### src/rtl/seven_seg_pkg.sv
// Shared constants and glyph decode helper for the 7-segment readback block.
// Segment bit order is a..g in [0..6], decimal point in [7].
package seven_seg_pkg;

  typedef enum int unsigned {
    SEG_A  = 0,
    SEG_B  = 1,
    SEG_C  = 2,
    SEG_D  = 3,
    SEG_E  = 4,
    SEG_F  = 5,
    SEG_G  = 6,
    SEG_DP = 7
  } seg_bit_e;

  // Lit-high gfedcba patterns of the sixteen hex glyphs.
  localparam logic [6:0] GLYPH_0 = 7'h3F;
  localparam logic [6:0] GLYPH_1 = 7'h06;
  localparam logic [6:0] GLYPH_2 = 7'h5B;
  localparam logic [6:0] GLYPH_3 = 7'h4F;
  localparam logic [6:0] GLYPH_4 = 7'h66;
  localparam logic [6:0] GLYPH_5 = 7'h6D;
  localparam logic [6:0] GLYPH_6 = 7'h7D;
  localparam logic [6:0] GLYPH_7 = 7'h07;
  localparam logic [6:0] GLYPH_8 = 7'h7F;
  localparam logic [6:0] GLYPH_9 = 7'h6F;
  localparam logic [6:0] GLYPH_A = 7'h77;
  localparam logic [6:0] GLYPH_B = 7'h7C;
  localparam logic [6:0] GLYPH_C = 7'h39;
  localparam logic [6:0] GLYPH_D = 7'h5E;
  localparam logic [6:0] GLYPH_E = 7'h79;
  localparam logic [6:0] GLYPH_F = 7'h71;
  localparam logic [6:0] SEG_BLANK = 7'h00;

  typedef struct packed {
    logic       legal;
    logic       blank;
    logic [3:0] hex;
  } glyph_info_t;

  function automatic glyph_info_t glyph_to_hex(input logic [6:0] lit);
    glyph_info_t info;
    info.legal = 1'b1;
    info.blank = (lit == SEG_BLANK);
    info.hex   = 4'h0;
    case (lit)
      GLYPH_0: info.hex = 4'h0;
      GLYPH_1: info.hex = 4'h1;
      GLYPH_2: info.hex = 4'h2;
      GLYPH_3: info.hex = 4'h3;
      GLYPH_4: info.hex = 4'h4;
      GLYPH_5: info.hex = 4'h5;
      GLYPH_6: info.hex = 4'h6;
      GLYPH_7: info.hex = 4'h7;
      GLYPH_8: info.hex = 4'h8;
      GLYPH_9: info.hex = 4'h9;
      GLYPH_A: info.hex = 4'hA;
      GLYPH_B: info.hex = 4'hB;
      GLYPH_C: info.hex = 4'hC;
      GLYPH_D: info.hex = 4'hD;
      GLYPH_E: info.hex = 4'hE;
      GLYPH_F: info.hex = 4'hF;
      default: info.legal = 1'b0;
    endcase
    return info;
  endfunction

endpackage

### src/rtl/seven_seg_glyph_decode.sv
// Combinational lit-pattern to hex decoder; flags legal glyphs and the blank pattern.
module seven_seg_glyph_decode
  import seven_seg_pkg::*;
(
  input  logic [6:0] lit_i,
  output logic       legal_o,
  output logic       blank_o,
  output logic [3:0] hex_o
);

  assign {legal_o, blank_o, hex_o} = glyph_to_hex(lit_i);

endmodule

### src/rtl/seven_seg_readback.sv
// Reads a multiplexed active-low 7-segment drive back into per-digit hex values.
// Optional SEVEN_SEG_DP_CAPTURE_EN adds a per-digit decimal-point capture port (dp).
module seven_seg_readback
  import seven_seg_pkg::*;
#(
  parameter int NUM_DIGITS    = 4,
  parameter int STABLE_CYCLES = 16
) (
  input  logic                          clk,
  input  logic                          rst_n,
  input  logic [7:0]                    seg_n,
  input  logic [NUM_DIGITS-1:0]         an_n,
  input  logic                          clr,
  output logic [4*NUM_DIGITS-1:0]       digits,
  output logic [NUM_DIGITS-1:0]         digit_valid,
  output logic                          upd,
  output logic [$clog2(NUM_DIGITS)-1:0] upd_idx,
  output logic                          pat_err,
  output logic                          an_err
`ifdef SEVEN_SEG_DP_CAPTURE_EN
  ,
  output logic [NUM_DIGITS-1:0]         dp
`endif
);

  localparam int CNT_W = $clog2(STABLE_CYCLES + 1);
  localparam int LOW_W = $clog2(NUM_DIGITS + 1);
  localparam int IDX_W = $clog2(NUM_DIGITS);

  logic [7:0]                 seg_q, prev_seg_q;
  logic [NUM_DIGITS-1:0]      an_q, prev_an_q;
  logic [CNT_W-1:0]           cnt_q, cnt_d;
  logic                       upd_q;
  logic [IDX_W-1:0]           idx_q, idx_d;
  logic [NUM_DIGITS-1:0][3:0] digits_q, digits_d;
  logic [NUM_DIGITS-1:0]      valid_q, valid_d;
  logic                       pat_err_q, pat_err_d;
  logic                       an_err_q, an_err_d;

  logic [LOW_W-1:0] low_cnt;
  logic [IDX_W-1:0] commit_idx;
  logic             same, commit, pat_set;
  logic             dec_legal, dec_blank;
  logic [3:0]       dec_hex;

  // The committed pattern is the previous sample: it closed the stable run.
  seven_seg_glyph_decode u_decode (
    .lit_i   (~prev_seg_q[SEG_G:SEG_A]),
    .legal_o (dec_legal),
    .blank_o (dec_blank),
    .hex_o   (dec_hex)
  );

  // NOTE: every signal written here gets a default first so no latch is inferred.
  always_comb begin
    low_cnt    = '0;
    commit_idx = '0;
    for (int i = 0; i < NUM_DIGITS; i++) begin
      low_cnt = low_cnt + LOW_W'(!an_q[i]);
      if (!prev_an_q[i]) commit_idx = IDX_W'(i);
    end

    same   = ({seg_q, an_q} == {prev_seg_q, prev_an_q});
    commit = (cnt_q == CNT_W'(STABLE_CYCLES - 1));

    if (same && (low_cnt == LOW_W'(1))) begin
      cnt_d = (cnt_q == CNT_W'(STABLE_CYCLES)) ? cnt_q : cnt_q + CNT_W'(1);
    end else begin
      cnt_d = '0;
    end

    digits_d = digits_q;
    valid_d  = valid_q;
    idx_d    = idx_q;
    pat_set  = 1'b0;
    if (commit) begin
      idx_d               = commit_idx;
      valid_d[commit_idx] = dec_legal;
      if (dec_legal) digits_d[commit_idx] = dec_hex;
      else if (!dec_blank) pat_set = 1'b1;
    end

    // A set event in the same cycle as clr keeps the flag raised.
    pat_err_d = pat_set | (pat_err_q & ~clr);
    an_err_d  = (low_cnt > LOW_W'(1)) | (an_err_q & ~clr);
  end

  // NOTE: sequential state uses non-blocking assignments so all registers update together.
  always_ff @(posedge clk or negedge rst_n) begin
    if (!rst_n) begin
      seg_q      <= '1;
      an_q       <= '1;
      prev_seg_q <= '1;
      prev_an_q  <= '1;
      cnt_q      <= '0;
      upd_q      <= 1'b0;
      idx_q      <= '0;
      digits_q   <= '0;
      valid_q    <= '0;
      pat_err_q  <= 1'b0;
      an_err_q   <= 1'b0;
    end else begin
      seg_q      <= seg_n;
      an_q       <= an_n;
      prev_seg_q <= seg_q;
      prev_an_q  <= an_q;
      cnt_q      <= cnt_d;
      upd_q      <= commit;
      idx_q      <= idx_d;
      digits_q   <= digits_d;
      valid_q    <= valid_d;
      pat_err_q  <= pat_err_d;
      an_err_q   <= an_err_d;
    end
  end

`ifdef SEVEN_SEG_DP_CAPTURE_EN
  logic [NUM_DIGITS-1:0] dp_q;

  always_ff @(posedge clk or negedge rst_n) begin
    if (!rst_n) begin
      dp_q <= '0;
    end else if (commit) begin
      dp_q[commit_idx] <= ~prev_seg_q[SEG_DP];
    end
  end

  assign dp = dp_q;
`endif

  assign digits      = digits_q;
  assign digit_valid = valid_q;
  assign upd         = upd_q;
  assign upd_idx     = idx_q;
  assign pat_err     = pat_err_q;
  assign an_err      = an_err_q;

endmodule

### config.mk
export PLATFORM = asap7
export DESIGN_NAME = seven_seg_readback
export DESIGN_NICKNAME = d
export VERILOG_FILES = /design/src/rtl/seven_seg_pkg.sv /design/src/rtl/seven_seg_glyph_decode.sv /design/src/rtl/seven_seg_readback.sv
export SDC_FILE = /design/constraint.sdc
export NUM_CORES = 1
export LEC_CHECK = 0
export BUFFER_PORTS_ARGS = -buffer_cell BUFx4_ASAP7_75t_R
export CAP_MARGIN = 30
export CORE_ASPECT_RATIO = 1.25
export CORE_MARGIN = 1.2
export CORE_UTILIZATION = 40
export CORNER = TC
export DETAILED_ROUTE_END_ITERATION = 8
export SETUP_SLACK_MARGIN = 50.0
export SLEW_MARGIN = 15
export SYNTH_ARGS = -nofsm -noshare
export SYNTH_HDL_FRONTEND = slang
export SYNTH_SLANG_ARGS = --single-unit
### constraint.sdc
# times in ps, capacitances in fF
create_clock -name clk -period 780 [get_ports clk]
set_input_delay 156 -clock clk [delete_from_list [all_inputs] [get_ports clk]]
set_output_delay 156 -clock clk [all_outputs]
set_load 3 [all_outputs]
### asap7_excerpts/config.mk
# Some lines of asap7/config.mk
# A value set with ?= is a default, which the design's own settings replace.
export DONT_USE_CELLS          = *x1p*_ASAP7* *xp*_ASAP7*
export DONT_USE_CELLS          += SDF* ICG*
export IO_PLACER_H             ?= M4
export IO_PLACER_V             ?= M5
export MIN_ROUTING_LAYER       ?= M2
export MIN_CLK_ROUTING_LAYER   ?= M4
export MAX_ROUTING_LAYER       ?= M7
### asap7_excerpts/tech.lef
# Some lines of asap7/lef/asap7_tech_1x_201209.lef
LAYER M2
  TYPE ROUTING ;
  DIRECTION HORIZONTAL ;
  WIDTH 0.018 ;
  PITCH 0.045 0.036 ;
END M2
LAYER M3
  TYPE ROUTING ;
  DIRECTION VERTICAL ;
  PITCH 0.036 ;
  WIDTH 0.018 ;
END M3
LAYER M4
  TYPE ROUTING ;
  DIRECTION HORIZONTAL ;
  PITCH 0.048 ;
  WIDTH 0.024 ;
END M4
LAYER M5
  TYPE ROUTING ;
  DIRECTION VERTICAL ;
  PITCH 0.048 ;
  WIDTH 0.024 ;
END M5
LAYER M6
  TYPE ROUTING ;
  DIRECTION HORIZONTAL ;
  PITCH 0.064 ;
  WIDTH 0.032 ;
END M6
LAYER M7
  TYPE ROUTING ;
  DIRECTION VERTICAL ;
  PITCH 0.064 ;
  WIDTH 0.032 ;
  TYPE ROUTING ;
  DIRECTION VERTICAL ;
END M7
# Some lines of asap7/lef/asap7sc7p5t_28_R_1x_220121a.lef
SITE asap7sc7p5t
  CLASS CORE ;
  SIZE 0.054 BY 0.270 ;
END asap7sc7p5t
### asap7_excerpts/setRC.tcl
# Some lines of asap7/setRC.tcl
# Resistance in kohm and capacitance in fF, per um of wire. Final timing uses extracted values instead.
set_layer_rc -layer M2 -resistance 4.62311E-02 -capacitance 1.84542E-01
set_layer_rc -layer M3 -resistance 3.63251E-02 -capacitance 1.53955E-01
set_layer_rc -layer M4 -resistance 2.03083E-02 -capacitance 1.89434E-01
set_layer_rc -layer M5 -resistance 1.93005E-02 -capacitance 1.71593E-01
set_layer_rc -layer M6 -resistance 1.18619E-02 -capacitance 1.76146E-01
set_layer_rc -layer M7 -resistance 1.25311E-02 -capacitance 1.47030E-01
set_wire_rc -signal -resistance 3.23151E-02 -capacitance 1.73323E-01
set_wire_rc -clock -resistance 5.13971E-02 -capacitance 1.44549E-01
### asap7_excerpts/cells.lib
/* An excerpt, not the whole library; the values are those that the flow read. It holds, for a
   selection of cell families, the type with the most instances after synthesis of run 1. Some cells
   of the worst setup path after synthesis of run 1 are included. Delay tables are given for some
   arcs of that path, cut to the rows and columns near its slews and loads. Of an arc's conditions,
   only those that set its delay on the path are kept. Units and nominal conditions, the same in
   each file, are given once. Other cells, attributes and tables are omitted. */
/* asap7/lib/NLDM/asap7sc7p5t_AO_RVT_TT_nldm_211120.lib.gz */
library (asap7sc7p5t_AO_RVT_TT_nldm_211120) {
  delay_model : table_lookup;
  capacitive_load_unit (1,ff);
  leakage_power_unit : "1pW";
  time_unit : "1ps";
  voltage_unit : "1V";
  nom_temperature : 25;
  nom_voltage : 0.7;
  operating_conditions (PVT_0P7V_25C) {
    process : 1;
    temperature : 25;
    voltage : 0.7;
  }
  lu_table_template (delay_template_7x7_x1) {
    variable_1 : input_net_transition;
    variable_2 : total_output_net_capacitance;
  }
  cell (AO221x2_ASAP7_75t_R) {
    area : 0.16038;
    pin (Y) {
      direction : output;
      function : "(A1 * A2) + (B1 * B2) + (C)";
      max_capacitance : 92.16;
      timing () {
        related_pin : "B2";
        timing_sense : positive_unate;
        timing_type : combinational;
        when : "(A1 * !A2 * B1 * !C)";
        cell_rise (delay_template_7x7_x1) {
          index_1 ("10, 20");
          index_2 ("1.44, 2.88");
          values ( \
            "29.165, 33.4181", \
            "31.3372, 35.5726" \
          );
        }
      }
    }
    pin (A1) {
      direction : input;
      capacitance : 0.47135;
    }
    pin (A2) {
      direction : input;
      capacitance : 0.437134;
    }
    pin (B1) {
      direction : input;
      capacitance : 0.517559;
    }
    pin (B2) {
      direction : input;
      capacitance : 0.484716;
    }
    pin (C) {
      direction : input;
      capacitance : 0.481283;
    }
  }
  cell (AOI21x1_ASAP7_75t_R) {
    area : 0.11664;
    leakage_power () {
      value : 126.959;
    }
    pin (Y) {
      direction : output;
      function : "(!A1 * !B) + (!A2 * !B)";
      max_capacitance : 23.04;
    }
    pin (A1) {
      direction : input;
      capacitance : 1.11252;
    }
    pin (A2) {
      direction : input;
      capacitance : 0.963289;
    }
    pin (B) {
      direction : input;
      capacitance : 1.13437;
    }
  }
}
/* asap7/lib/NLDM/asap7sc7p5t_INVBUF_RVT_TT_nldm_220122.lib.gz */
library (asap7sc7p5t_INVBUF_RVT_TT_nldm_211120) {
  lu_table_template (delay_template_7x7_x1) {
    variable_1 : input_net_transition;
    variable_2 : total_output_net_capacitance;
  }
  cell (BUFx6f_ASAP7_75t_R) {
    area : 0.1458;
    pin (Y) {
      direction : output;
      function : "A";
      max_capacitance : 184.32;
      timing () {
        related_pin : "A";
        timing_sense : positive_unate;
        timing_type : combinational;
        cell_fall (delay_template_7x7_x1) {
          index_1 ("20, 40");
          index_2 ("5.76, 11.52, 23.04");
          values ( \
            "23.4789, 27.2467, 33.9522", \
            "29.6023, 33.501, 40.2615" \
          );
        }
      }
    }
    pin (A) {
      direction : input;
      capacitance : 1.20287;
    }
  }
  cell (INVx1_ASAP7_75t_R) {
    area : 0.04374;
    leakage_power () {
      value : 51.1588;
    }
    pin (Y) {
      direction : output;
      function : "!A";
      max_capacitance : 46.08;
    }
    pin (A) {
      direction : input;
      capacitance : 0.619928;
    }
  }
}
/* asap7/lib/NLDM/asap7sc7p5t_SEQ_RVT_TT_nldm_220123.lib */
library (asap7sc7p5t_SEQ_RVT_TT_nldm_220123) {
  lu_table_template (delay_template_7x7) {
    variable_1 : input_net_transition;
    variable_2 : total_output_net_capacitance;
  }
  cell (DFFASRHQNx1_ASAP7_75t_R) {
    area : 0.37908;
    leakage_power () {
      value : 288.555;
    }
    pin (QN) {
      direction : output;
      function : "IQN";
      max_capacitance : 46.08;
      timing () {
        related_pin : "CLK";
        timing_sense : non_unate;
        timing_type : rising_edge;
        cell_fall (delay_template_7x7) {
          index_1 ("5, 10, 20");
          index_2 ("1.44, 2.88, 5.76");
          values ( \
            "58.133, 67.2161, 80.6453", \
            "59.8579, 68.9454, 82.3745", \
            "63.2169, 72.3062, 85.7377" \
          );
        }
      }
    }
    pin (CLK) {
      direction : input;
      capacitance : 0.462899;
    }
    pin (D) {
      direction : input;
      capacitance : 0.561679;
    }
    pin (RESETN) {
      direction : input;
      capacitance : 0.73979;
    }
    pin (SETN) {
      direction : input;
      capacitance : 1.07945;
    }
    ff (IQN,IQNN) {
      clear : "!SETN";
      clocked_on : "CLK";
      next_state : "!D";
      preset : "!RESETN";
    }
  }
}
/* asap7/lib/NLDM/asap7sc7p5t_SIMPLE_RVT_TT_nldm_211120.lib.gz */
library (asap7sc7p5t_SIMPLE_RVT_TT_nldm_211120) {
  lu_table_template (delay_template_7x7_x1) {
    variable_1 : input_net_transition;
    variable_2 : total_output_net_capacitance;
  }
  cell (AND3x1_ASAP7_75t_R) {
    area : 0.08748;
    leakage_power () {
      value : 100.76;
    }
    pin (Y) {
      direction : output;
      function : "(A * B * C)";
      max_capacitance : 46.08;
    }
    pin (A) {
      direction : input;
      capacitance : 0.589755;
    }
    pin (B) {
      direction : input;
      capacitance : 0.553015;
    }
    pin (C) {
      direction : input;
      capacitance : 0.55229;
    }
  }
  cell (NOR2x2_ASAP7_75t_R) {
    area : 0.1458;
    pin (Y) {
      direction : output;
      function : "(!A * !B)";
      max_capacitance : 92.16;
      timing () {
        related_pin : "B";
        timing_sense : negative_unate;
        timing_type : combinational;
        cell_fall (delay_template_7x7_x1) {
          index_1 ("20, 40");
          index_2 ("2.88, 5.76, 11.52");
          values ( \
            "14.945, 20.0166, 29.4381", \
            "19.7415, 26.3428, 36.6075" \
          );
        }
      }
    }
    pin (A) {
      direction : input;
      capacitance : 1.93079;
    }
    pin (B) {
      direction : input;
      capacitance : 2.05083;
    }
  }
  cell (OR4x1_ASAP7_75t_R) {
    area : 0.10206;
    pin (Y) {
      direction : output;
      function : "(A) + (B) + (C) + (D)";
      max_capacitance : 46.08;
      timing () {
        related_pin : "C";
        timing_sense : positive_unate;
        timing_type : combinational;
        cell_fall (delay_template_7x7_x1) {
          index_1 ("10, 20");
          index_2 ("1.44, 2.88, 5.76");
          values ( \
            "41.0928, 47.6996, 58.7343", \
            "43.1296, 49.7185, 60.7637" \
          );
        }
      }
    }
    pin (A) {
      direction : input;
      capacitance : 0.596175;
    }
    pin (B) {
      direction : input;
      capacitance : 0.551855;
    }
    pin (C) {
      direction : input;
      capacitance : 0.547777;
    }
    pin (D) {
      direction : input;
      capacitance : 0.567232;
    }
  }
}
# Word-level counts from Yosys, hierarchy flattened
# Index checks and enable logic that the tools add are counted.
totals:
  reg_bits: 54
  elab_cells: 73
op_classes:
  order_cmp: 3
  n_bitwise: 6
  reduce_logical: 9
  muxes: 16
  eq_ne: 21
  addsub: 4
op_table:
  columns: ["cell", "n"]
  rows:
  - ["$eq 7x7->1 const B", 12]
  - ["$pmux 4 s15", 1]
  - ["$bwmux 16", 1]
  - ["$reduce_or 16->1", 1]
  - ["$eq 7x3->1 const B", 2]
  - ["$eq 7x6->1 const B", 2]
  - ["$eq 12x12->1", 1]
  - ["$mux 5", 2]
  - ["$demux 4 s2", 1]
  - ["$logic_not 7->1", 1]
  - ["$not 7->7", 1]
  - ["$mux 1", 6]
  - ["$add 5x1->5 const B", 1]
  - ["$eq 5x4->1 const B", 1]
  - ["$eq 5x5->1 const B", 1]
  - ["$bwmux 4", 1]
  - ["$logic_not 1->1", 4]
  - ["$mux 2", 2]
  - ["$mux 4", 1]
  - ["$add 2x1->3", 1]
  - ["$add 3x1->3", 1]
  - ["$eq 3x1->1 const B", 1]
  - ["$gt 3x1->1 const B", 1]
  - ["$lt 2x3->1 const B", 1]
  - ["other kinds (9)", 12]

# Logic depth before layout (Yosys ltp)
# Gate-level depths: netlist of run 1.
depth:
  ltp_word: 8
  mapped_depth: 8

# Modules after synthesis
# From an unflattened synthesis of run 1, not the netlist that was laid out.
hier_totals:
  hier_cells: 254
  hier_area_um2: 38.331
by_module_without_submodules:
  columns: ["mod", "area_per_inst_um2", "seq_area_each_um2", "cells_each", "n_inst"]
  rows:
  - ["seven_seg_readback", 33.140, 20.470, 199, 1]
  - ["seven_seg_glyph_decode", 5.190, 0.000, 55, 1]

# Worst setup path after synthesis of run 1
# OpenSTA, ideal clock, no wires.
synth_path:
  path_type: "register -> register"
  from: "register prev_seg_q[4]"
  to: "register digits_q (netlist bit digits[12])"
  path_stages_with_launch: 9
  path_slack_ps: 489.3
  n_path_buf: 2
  arrival_ps: 265.0
  cell_sequence: "DFFASRHQNx1 BUFx6f OR4x1 INVx1 AO221x2 NOR2x2 BUFx6f AO21x1 AOI21x1"
synth_between:
  elab_chain_len: 5
synth_rtl:
  columns: ["element", "line", "source"]
  rows:
  - ["start, declared", "seven_seg_readback.sv:30", "logic [7:0] seg_q, prev_seg_q;"]
  - ["start signal, assigned", "seven_seg_readback.sv:105", "prev_seg_q <= seg_q;"]
  - ["$not 7->7 *", "seven_seg_readback.sv:48", ".lit_i (~prev_seg_q[SEG_G:SEG_A]),"]
  - ["$eq 7x6->1 (tied with other cells)", "seven_seg_pkg.sv:46", "case (lit)"]
  - ["$reduce_or 16->1 (no line)", null, null]
  - ["$mux 1", "seven_seg_pkg.sv:46", null]
  - ["$reduce_and 2->1 (no line)", null, null]
  - ["end signal, assigned", "seven_seg_readback.sv:110", "digits_q <= digits_d;"]
  - ["end, declared", "seven_seg_readback.sv:35", "logic [NUM_DIGITS-1:0][3:0] digits_q, digits_d;"]
# Mark *: on every way between the ends. The rest lies on a longest branch, timed or not.
# A chain may end at the register's enable or synchronous reset.

# Final worst setup path of run 1
layout_path:
  from: "register prev_seg_q[2]"
  to: "register digits_q (netlist bit digits[5])"
# Same word-level chain as after synthesis.

# The excerpt's cells in the synthesized netlist of run 1
synth_cells_by_type:
  columns: ["cell_type", "n", "total_area_um2"]
  rows:
  - ["DFFASRHQNx1", 54, 20.470]
  - ["INVx1", 53, 2.318]
  - ["AND3x1", 19, 1.662]
  - ["AOI21x1", 14, 1.633]
  - ["BUFx6f", 4, 0.583]
  - ["OR4x1", 4, 0.408]
  - ["AO221x2", 1, 0.160]
  - ["NOR2x2", 1, 0.146]
  - ["types not in the excerpt (30)", 107, 12.364]
  - ["all cells", 257, 39.745]

# Worst setup path after synthesis of run 1, arc by arc
# OpenSTA, ideal clock, no wires.
synth_launch:
  path_type: "register -> register"
  launch_clk_at_ps: 0.0
synth_arcs:
  columns: ["cell_type", "pins", "edges", "input_transition_ps", "output_load_fF", "arc_delay_ps", "t_out_ps"]
  rows:
  - ["DFFASRHQNx1", "CLK->QN", "rise->fall", 0.0, 2.12, 60.7, 60.7]
  - ["BUFx6f", "A->Y", "fall->fall", 32.7, 6.65, 28.0, 88.7]
  - ["OR4x1", "C->Y", "fall->fall", 12.9, 2.75, 47.7, 136.4]
  - ["INVx1", "A->Y", "fall->rise", 28.0, 0.48, 11.9, 148.3]
  - ["AO221x2", "B2->Y", "rise->rise", 12.7, 2.57, 33.1, 181.4]
  - ["NOR2x2", "B->Y", "rise->fall", 20.2, 4.56, 17.9, 199.3]
  - ["BUFx6f", "A->Y", "fall->fall", 22.5, 8.77, 26.2, 225.5]
  - ["AO21x1", "A2->Y", "fall->fall", 14.9, 1.92, 26.5, 252.1]
  - ["AOI21x1", "A2->Y", "fall->rise", 18.3, 0.56, 13.0, 265.0]
synth_capture:
  arrival_ps: 265.0
  required_ps: 754.3
  path_slack_ps: 489.3

==> results.json, run 1 <==
{
  "status": "complete, no violations",
  "setup_violations": 0,
  "grt_usage_pct": 5.577,
  "power_leakage_uw": 0.03496,
  "power.density_mw_per_mm2": 2447,
  "hpwlAfterDp_microns": 496.3,
  "crit_type": "flop to flop",
  "fillers": 514,
  "final_area_sq_um": 48.17,
  "power_uw": 117.9,
  "gr-total-overflow": 0,
  "finalHoldViolations": 0,
  "critPathMaxFanout": 16,
  "timing.fmax_mhz": 2954,
  "syn_area_per_cell_sq_um": 0.1546,
  "synth-seq-area-share_pct": 51.50,
  "ir_drop_uv": 1031,
  "multi_input_area_sq_um": 15.69,
  "worst_slew_pin_slew_ps": 178.5,
  "synth-seq-cells": 54,
  "wl_per_cell_microns": 1.494,
  "cts_tree": "built",
  "setup_tns_ps": 0,
  "port-buffer-count": 39,
  "slew_viol_final": 0,
  "start_kind": "flop",
  "n_antenna_cell": 0,
  "seq_area_sq_um": 20.47,
  "yosysTopAreaCell": "DFFASRHQNx1",
  "grt_max_degree": 55,
  "place_ws_ps": 443.9,
  "wirelength_microns": 638,
  "ctsHoldBuffers": 0,
  "async_reset_ff_share_pct": 100.0,
  "post_cts.repair.setup_buffers": 0,
  "area_growth_pct": 21.20,
  "critical_path_arrival_ps": 380,
  "cts-root-buf": "BUFx4",
  "synth.area.top_cells": "DFFASRHQNx1, INVx1, AND3x1",
  "start_util_pct": 41.55,
  "coreArea_sq_um": 95.64,
  "grt_pass1_vias": 2395,
  "yosys_warnings": 1,
  "vias": 2479,
  "slew_headroom_pct": 44.21,
  "rsz0062_at_grt": "no",
  "synth-main-ff-cell": "DFFASRHQNx1",
  "setup_slack_ps": 441.4,
  "dieArea_sq_um": 153.3,
  "clk_latency_ps": 60,
  "numClockSinks": 54,
  "num_rows": 40,
  "fin_worst_skew_ps": 4.363,
  "routabilityCongestion": 0.5538,
  "maxCapViolCount": 0,
  "finalCritPeriodShare_pct": 43.40,
  "ys_types": 38,
  "syn-instance-count": 257,
  "die_h_microns": 13.54,
  "nets": 361,
  "drt-initial-drc-count": 66,
  "cts_buffers": 5,
  "htree_levels": 2,
  "required_ps": 821,
  "syn-cell-area_sq_um": 39.75,
  "ctsResizeCount": 0,
  "die_x_microns": 11.32,
  "cts.path.max_buffers": 2,
  "grt_pass1_wl_microns": 1096,
  "fin_crit_ps": 338.6,
  "first_pass_iters": 3,
  "synth_top_area_share_pct": 51.50,
  "drive_above_1_share_pct": 27.95,
  "hold_class": "flop to flop",
  "ioPinCount": 40,
  "via_per_inst": 5.806,
  "clk_pin_slew_ps": 31,
  "drc": 0,
  "placed_area_sq_um": 47.27,
  "endpoint_kind": "flop",
  "ant_nets": 0
}
-- cells in the final DEF (no fill, tap or decap), types with 2 or more instances in the layout --
cell type	instances
AND2x2	5
XNOR2x2	10
OA211x2	6
AO21x2	7
OA21x2	7
AOI21x1	14
XOR2x2	3
AND3x1	19
OR4x2	3
OR4x1	4
AO21x1	3
INVx1	53
AND4x1	7
DFFASRHQNx1	54
INVx2	2
OAI21x1	3
OR2x2	2
BUFx4	44
TIEHIx1	54
OR3x1	11
AOI211x1	8
AND5x1	4
NAND2x1	3
NOR2x1	7
-- metrics by stage --
step / cells / util (%) / hold slack, ps
6_report: 427 / 50.37 / 53.04
5_1_grt: 427 / 50.37 / 57.06
4_1_cts: 427 / 50.37 / 53.86
3_5_place_dp: 419 / 49.42 / 55.04
3_3_place_gp: 419 / 49.42 / 54.96
2_1_floorplan: 310 / - / 53.10
-- flip-flops by register name, summed over array words and instances (netlist names) --
register,flops
prev_an_q,4
upd_idx,2
digits,16
pat_err,1
an_err,1
upd,1
cnt_q,5
seg_q,8
an_q,4
prev_seg_q,8
digit_valid,4
-- metal layers --
layer	GRT usage [%]	vias to the layer above	wire, microns
M7	0	-	0
M6	0	0	0
M5	1.759	0	17
M4	1.983	18	46
M3	11.97	106	341
M2	11.48	1379	232
M1	-	976	-
-- power by group --
group	total, uW	leakage [uW]	internal [uW]	switching, uW
Combinational	14.4	0.0252	6.53	7.88
Clock	45.1	0.00113	18.5	26.6
Sequential	58.3	0.00858	55.0	3.26
Total	118	0.0350	80.1	37.7
-- cell type report --
cell class	count	share of cell area [%]
sequential	54	42.49
multi-input combinational	137	32.57
timing repair buffer	39	8.263
inverter	55	5.054
tie	54	4.903
tap	80	4.843
clock buffer	6	1.483
clock inverter	2	0.3935
-- critical path, stage by stage, from the launching register on --
cell	delay, ps
DFFASRHQNx1	102
XOR2x2	51
AND5x1	43
AO221x2	29
NOR2x2	32
AO21x2	43
AOI21x1	14
-- cell usage after synthesis (4+ instances only) --
master       count
DFFASRHQNx1     54
INVx1           53
AND3x1          19
AOI21x1         14
OR3x1           11
XNOR2x2         10
AOI211x1         8
AND4x1           7
AO21x2           7
NOR2x1           7
OA21x2           7
OA211x2          6
AND2x2           5
AND5x1           4
BUFx6f           4
OR4x1            4
-- kinds of logic after synthesis --
group           share of synthesized area, %
simple gates                           16.62
compound gates                         16.84
fa+ha+maj                             0.3302
flops                                  51.50
buf+inv                                8.914
other cells                           0.1101
xor+xnor                               5.686
-- path summary, 6_finish.rpt --
| kind | from | end | slack (ps) | cells after the start |
|---|---|---|---|---|
| max in group asynchronous | rst_n | an_q[1] | 574 | 1 |
| worst min-delay path | seg_q[1] | prev_seg_q[1] | 53 | 1 |
| worst max register to register | prev_seg_q[2] | digits[5] | 441 | 6 |
| min in group asynchronous | rst_n | digits[11] | 107 | 1 |
| worst max-delay path | prev_seg_q[2] | digits[5] | 441 | 6 |
| worst min register to register | seg_q[1] | prev_seg_q[1] | 53 | 1 |
(Power assumes the default switching activity.)
==> run 2, diff against run 1 <==
==> constraint.sdc (replaced) <==
# times in ps, capacitances in fF
create_clock -name clk -period 340 [get_ports clk]
set_input_delay 68 -clock clk [delete_from_list [all_inputs] [get_ports clk]]
set_output_delay 68 -clock clk [all_outputs]
set_load 3 [all_outputs]
==> results.json, run 2 (synthesis results as in run 1) <==
{
  "status": "complete, no violations",
  "power_leakage_uw": 0.03904,
  "maxCapViolCount": 0,
  "port-buffer-count": 39,
  "wl_per_cell_microns": 1.570,
  "ir_drop_uv": 2358,
  "hp-start": "an_n[0]",
  "first_pass_iters": 4,
  "numClockSinks": 54,
  "slew_headroom_pct": 53.90,
  "grt_max_degree": 55,
  "worst_slew_pin_slew_ps": 147.5,
  "start_util_pct": 41.55,
  "coreArea_sq_um": 95.64,
  "rsz0062_at_grt": "yes",
  "power.density_mw_per_mm2": 5163,
  "dieArea_sq_um": 153.3,
  "drt-initial-drc-count": 47,
  "via_per_inst": 5.834,
  "grt_pass1_vias": 2582,
  "cts-root-buf": "BUFx4",
  "num_rows": 40,
  "hpwlAfterDp_microns": 509.5,
  "min_to": "an_q[0]",
  "rr_worst_depth": 8,
  "drive_above_1_share_pct": 34.32,
  "finalHoldViolations": 0,
  "setup_tns_ps": 0,
  "ioPinCount": 40,
  "r2r_start": "prev_seg_q[4]",
  "fin_cells": 453,
  "vias": 2643,
  "wirelength_microns": 711,
  "nets": 387,
  "area_growth_pct": 29.42,
  "grt_pass1_wl_microns": 1191,
  "post-place-cells": 425,
  "slew_viol_final": 0,
  "cts_tree": "built",
  "cts.path.max_buffers": 2,
  "critPathMaxFanout": 8,
  "layout_common_cells": "DFFASRHQNx1, TIEHIx1, INVx1",
  "finalCritPeriodShare_pct": 86.75,
  "die_h_microns": 13.54,
  "n_antenna_cell": 0,
  "routabilityCongestion": 0.5506,
  "clk_pin_slew_ps": 28,
  "hold_class": "primary input to flop",
  "critical_path_arrival_ps": 336,
  "fin_worst_skew_ps": 3.288,
  "ant_nets": 0,
  "r2r_slack_ps": 45,
  "start_kind": "flop",
  "htree_levels": 2,
  "cts_buffers": 5,
  "fin_crit_ps": 295.0,
  "drc": 0,
  "crit_type": "flop to flop",
  "timing.fmax_mhz": 3390,
  "largest_register_ffs": 16,
  "die_x_microns": 11.32,
  "endpoint_kind": "flop",
  "grt_usage_pct": 6.051,
  "worstReg2RegEnd": "digits[12]",
  "gr-total-overflow": 0,
  "required_ps": 381,
  "setup_violations": 0,
  "hold_path_depth": 1,
  "clk_latency_ps": 58
}
run 2: cell count changes in the layout (fill, tap and decap cells not counted), sizes merged:
| cell | before | now |
|---|---|---|
| NOR2 | 8 | 9 |
| BUF | 45 | 68 |
| INV | 57 | 56 |
| NOR3 | 1 | 4 |
run 2: area by class of cell:
type | count | area (sq um)
Tap cell | 80 | 2.333
Fill cell | 512 | 44.21
Clock buffer | 7 | 0.6561
Sequential cell | 54 | 20.47
Tie cell | 54 | 2.362
Multi-Input combinational cell | 141 | 16.88
Inverter | 55 | 2.464
Clock inverter | 1 | 0.07290
Timing Repair Buffer | 61 | 6.197
run 2: what timing repair did:
action / CTS / global route
pin swaps: 15 / 25
endpoints found under the setup margin: 27 / 26
gates resized for setup: 8 / 6
setup buffers: 13 / 3
hold buffers: 0 / 0
gates cloned: 4 / 0
run 2: report_power, final:
group          switching, uW  internal, uW  total [uW]
combinational           23.9          20.2        44.1
sequential              4.64           126         131
clock                   56.6          33.9        90.5
run 2: through the flow:
step / util (%) / total power, uW / hold WS [ps] / instance area [sq um] / setup slack, ps
after floorplan: - / 162.5 / 41.33 / 42.06 / 50.50
after detailed placement: 49.97 / 172.6 / 54.93 / 47.79 / 18.06
after global routing: 53.78 / 275.5 / 8.557 / 51.44 / 35.25
after CTS: 53.34 / 266.9 / 11.94 / 51.02 / 45.58
final: 53.78 / 265.6 / 13.29 / 51.44 / 45.04
after global placement: 49.97 / 172.3 / 54.60 / 47.79 / 19.28
run 2: worst max-delay path, stage by stage (launching register included):
cell and delay [ps]:
DFFASRHQNx1 64, BUFx6f 25, OR4x1 45, BUFx3 24, OR3x1 29, AOI21x1 14, OR4x1 33, AOI211x1 21
AOI21x1 18
run 2: how the worst max path moves through the flow:
| stage | from | to | slack (ps) | cells after the start |
|---|---|---|---|---|
| after global routing | prev_seg_q[5] | digits[8] | 35 | 7 |
| after CTS | prev_seg_q[4] | digits[5] | 46 | 7 |
| final | prev_seg_q[4] | digits[12] | 45 | 8 |
| after floorplan | prev_seg_q[4] | digits[12] | 51 | 8 |
| after global placement | prev_seg_q[4] | digits[8] | 19 | 6 |
| after detailed placement | prev_seg_q[4] | digits[5] | 18 | 6 |
run 2: per-layer routing:
metal | wire length (microns) | part of all wire (%) | up-vias | track usage (%)
M1 | - | - | 1034 | -
M2 | 239 | 34 | 1467 | 11.57
M3 | 394 | 55 | 119 | 13.70
M4 | 50 | 7.0 | 23 | 2.010
M5 | 27 | 3.8 | 0 | 2.057
M6 | 0 | 0 | 0 | 0
M7 | 0 | 0 | - | 0
==> run 3, diff against run 2 <==
--- a/config.mk
+++ b/config.mk
@@ -12,6 +12,7 @@
 export CORE_UTILIZATION = 40
 export CORNER = TC
 export DETAILED_ROUTE_END_ITERATION = 8
+export REMOVE_ABC_BUFFERS = 1
 export SETUP_SLACK_MARGIN = 50.0
 export SLEW_MARGIN = 15
 export SYNTH_ARGS = -nofsm -noshare
==> results.json, run 3 (synthesis results as in run 1) <==
{
  "status": "complete, no violations",
  "m3_usage_pct": 13.38,
  "drive_above_1_share_pct": 35.11,
  "gr-total-overflow": 0,
  "p_clk_share_pct": 38.9,
  "worstReg2RegEnd": "digits[11]",
  "critical_path_arrival_ps": 346,
  "finalCritPeriodShare_pct": 88.74,
  "drt-initial-drc-count": 38,
  "dieArea_sq_um": 153.3,
  "hold_path_depth": 1,
  "hpwlAfterDp_microns": 504.1,
  "slew_viol_final": 0,
  "seqPwrFrac_pct": 45.6,
  "layout_common_cells": "DFFASRHQNx1, TIEHIx1, INVx1",
  "critPathMaxFanout": 8,
  "rr_worst_depth": 7,
  "crit_type": "flop to flop",
  "hold_class": "primary input to flop",
  "setup_tns_ps": 0,
  "clk_pin_slew_ps": 30,
  "n_antenna_cell": 0,
  "drc": 0,
  "switching_share_pct": 30.60,
  "place_ws_ps": 18.88,
  "min_to": "seg_q[7]",
  "r2r_slack_ps": 38,
  "grt_pass1_wl_microns": 1202,
  "first_pass_iters": 3,
  "setup_slack_ps": 38.29,
  "global_route.usage.m2_pct": 12.49,
  "p_sw_uw": 87.99,
  "port-buffer-count": 39,
  "cts_buffers": 5,
  "worst_slew_pin_slew_ps": 178.9,
  "fin_crit_ps": 301.7,
  "vias": 2628,
  "finalHoldViolations": 0,
  "grt_max_degree": 55,
  "clk_latency_ps": 59,
  "grt-busiest-layer": "M3",
  "cts-root-buf": "BUFx4",
  "coreArea_sq_um": 95.64,
  "cts_tree": "built",
  "hp-start": "seg_n[7]",
  "wl_per_cell_microns": 1.570,
  "via_per_inst": 5.763,
  "grt_pass1_vias": 2534,
  "numClockSinks": 54,
  "r2r_start": "prev_seg_q[2]",
  "timing.fmax_mhz": 3314,
  "cts.path.max_buffers": 2,
  "start_util_pct": 41.55,
  "slew_headroom_pct": 44.08,
  "internal_power_uw": 199.5,
  "area_growth_pct": 31.25,
  "nets": 390,
  "fin_worst_skew_ps": 3.811,
  "grt.m4_usage_pct": 2.090,
  "required_ps": 384,
  "largest_register_ffs": 16,
  "rsz0062_at_grt": "yes",
  "start_kind": "flop",
  "die_h_microns": 13.54,
  "combPwrFrac_pct": 15.5,
  "num_rows": 40,
  "ioPinCount": 40,
  "routabilityCongestion": 0.5400,
  "htree_levels": 2,
  "die_x_microns": 11.32,
  "power_leakage_uw": 0.04038,
  "ant_nets": 0,
  "endpoint_kind": "flop",
  "ir_drop_uv": 2446,
  "wirelength_microns": 716,
  "maxCapViolCount": 0,
  "setup_violations": 0,
  "grt_usage_pct": 6.088,
  "power.density_mw_per_mm2": 5512
}
-- run 3: cell types whose count changed in the layout (fill, tap and decap cells not counted) --
cell / before / now
BUFx6f: 5 / 6
INVx3: 1 / 2
NOR3x2: 2 / 3
NOR3x1: 2 / 1
BUFx10: 0 / 2
BUFx2: 2 / 0
BUFx3: 17 / 19
INVx2: 4 / 3
-- run 3: layout make-up --
type | instances | area [sq um]
multi-input cells | 141 | 17.01
tie cells | 54 | 2.362
well taps | 80 | 2.333
clock buffers | 7 | 0.9185
flip-flops and latches | 54 | 20.47
repair buffers | 64 | 6.517
inverters | 55 | 2.479
fillers | 537 | 43.48
clock inverters | 1 | 0.07290
-- run 3: what timing repair did --
item / 4_1_cts / 5_1_grt
gates resized for setup: 5 / 9
pin swaps: 20 / 17
cloned: 3 / 1
hold buffers: 0 / 0
setup buffers: 13 / 6
endpoints found under the setup margin: 25 / 27
-- run 3: worst max-delay path, cell delays in order, from the launching register on --
cell,delay (ps)
DFFASRHQNx1,74
BUFx3,27
XOR2x2,26
AND5x2,23
AO221x2,47
NOR2x2,27
AO21x2,36
AO21x2,24
-- run 3: power groups by stage --
stage                     registers (uW)  clock network (uW)  logic (uW)
after floorplan                      137                   0        22.5
after global placement               136                   0        36.1
after detailed placement             136                   0        36.3
after CTS                            131                 115        42.2
after global routing                 131                 120        47.1
final                                131                 112        44.6
-- run 3: metrics by stage --
step	power, uW	hold slack, ps	area, sq um	std cells	util (%)
final	287.5	12.36	52.17	456	54.54
after global routing	298.7	8.086	52.17	456	54.54
after CTS	288.7	10.75	51.00	449	53.32
after detailed placement	172.6	55.26	47.79	425	49.97
after global placement	172.3	55.04	47.79	425	49.97
after floorplan	159.3	41.33	40.96	300	-
-- run 3: worst max path at each step --
stage	cells past startpoint	startpoint	end	slack, ps
after floorplan	6	prev_seg_q[2]	digits[0]	23
after global placement	6	prev_seg_q[6]	digits[4]	22
after detailed placement	6	prev_seg_q[6]	digits[4]	19
after CTS	7	prev_seg_q[4]	pat_err	42
after global routing	7	prev_seg_q[5]	digits[4]	32
final	7	prev_seg_q[2]	digits[11]	38
-- run 3: per-layer routing --
metal	routed length, microns	vias to the layer above	part of all wire (%)
M1	-	1039	-
M2	252	1456	35
M3	393	115	55
M4	52	18	7.3
M5	18	0	2.5
M6	0	0	0
M7	0	-	0
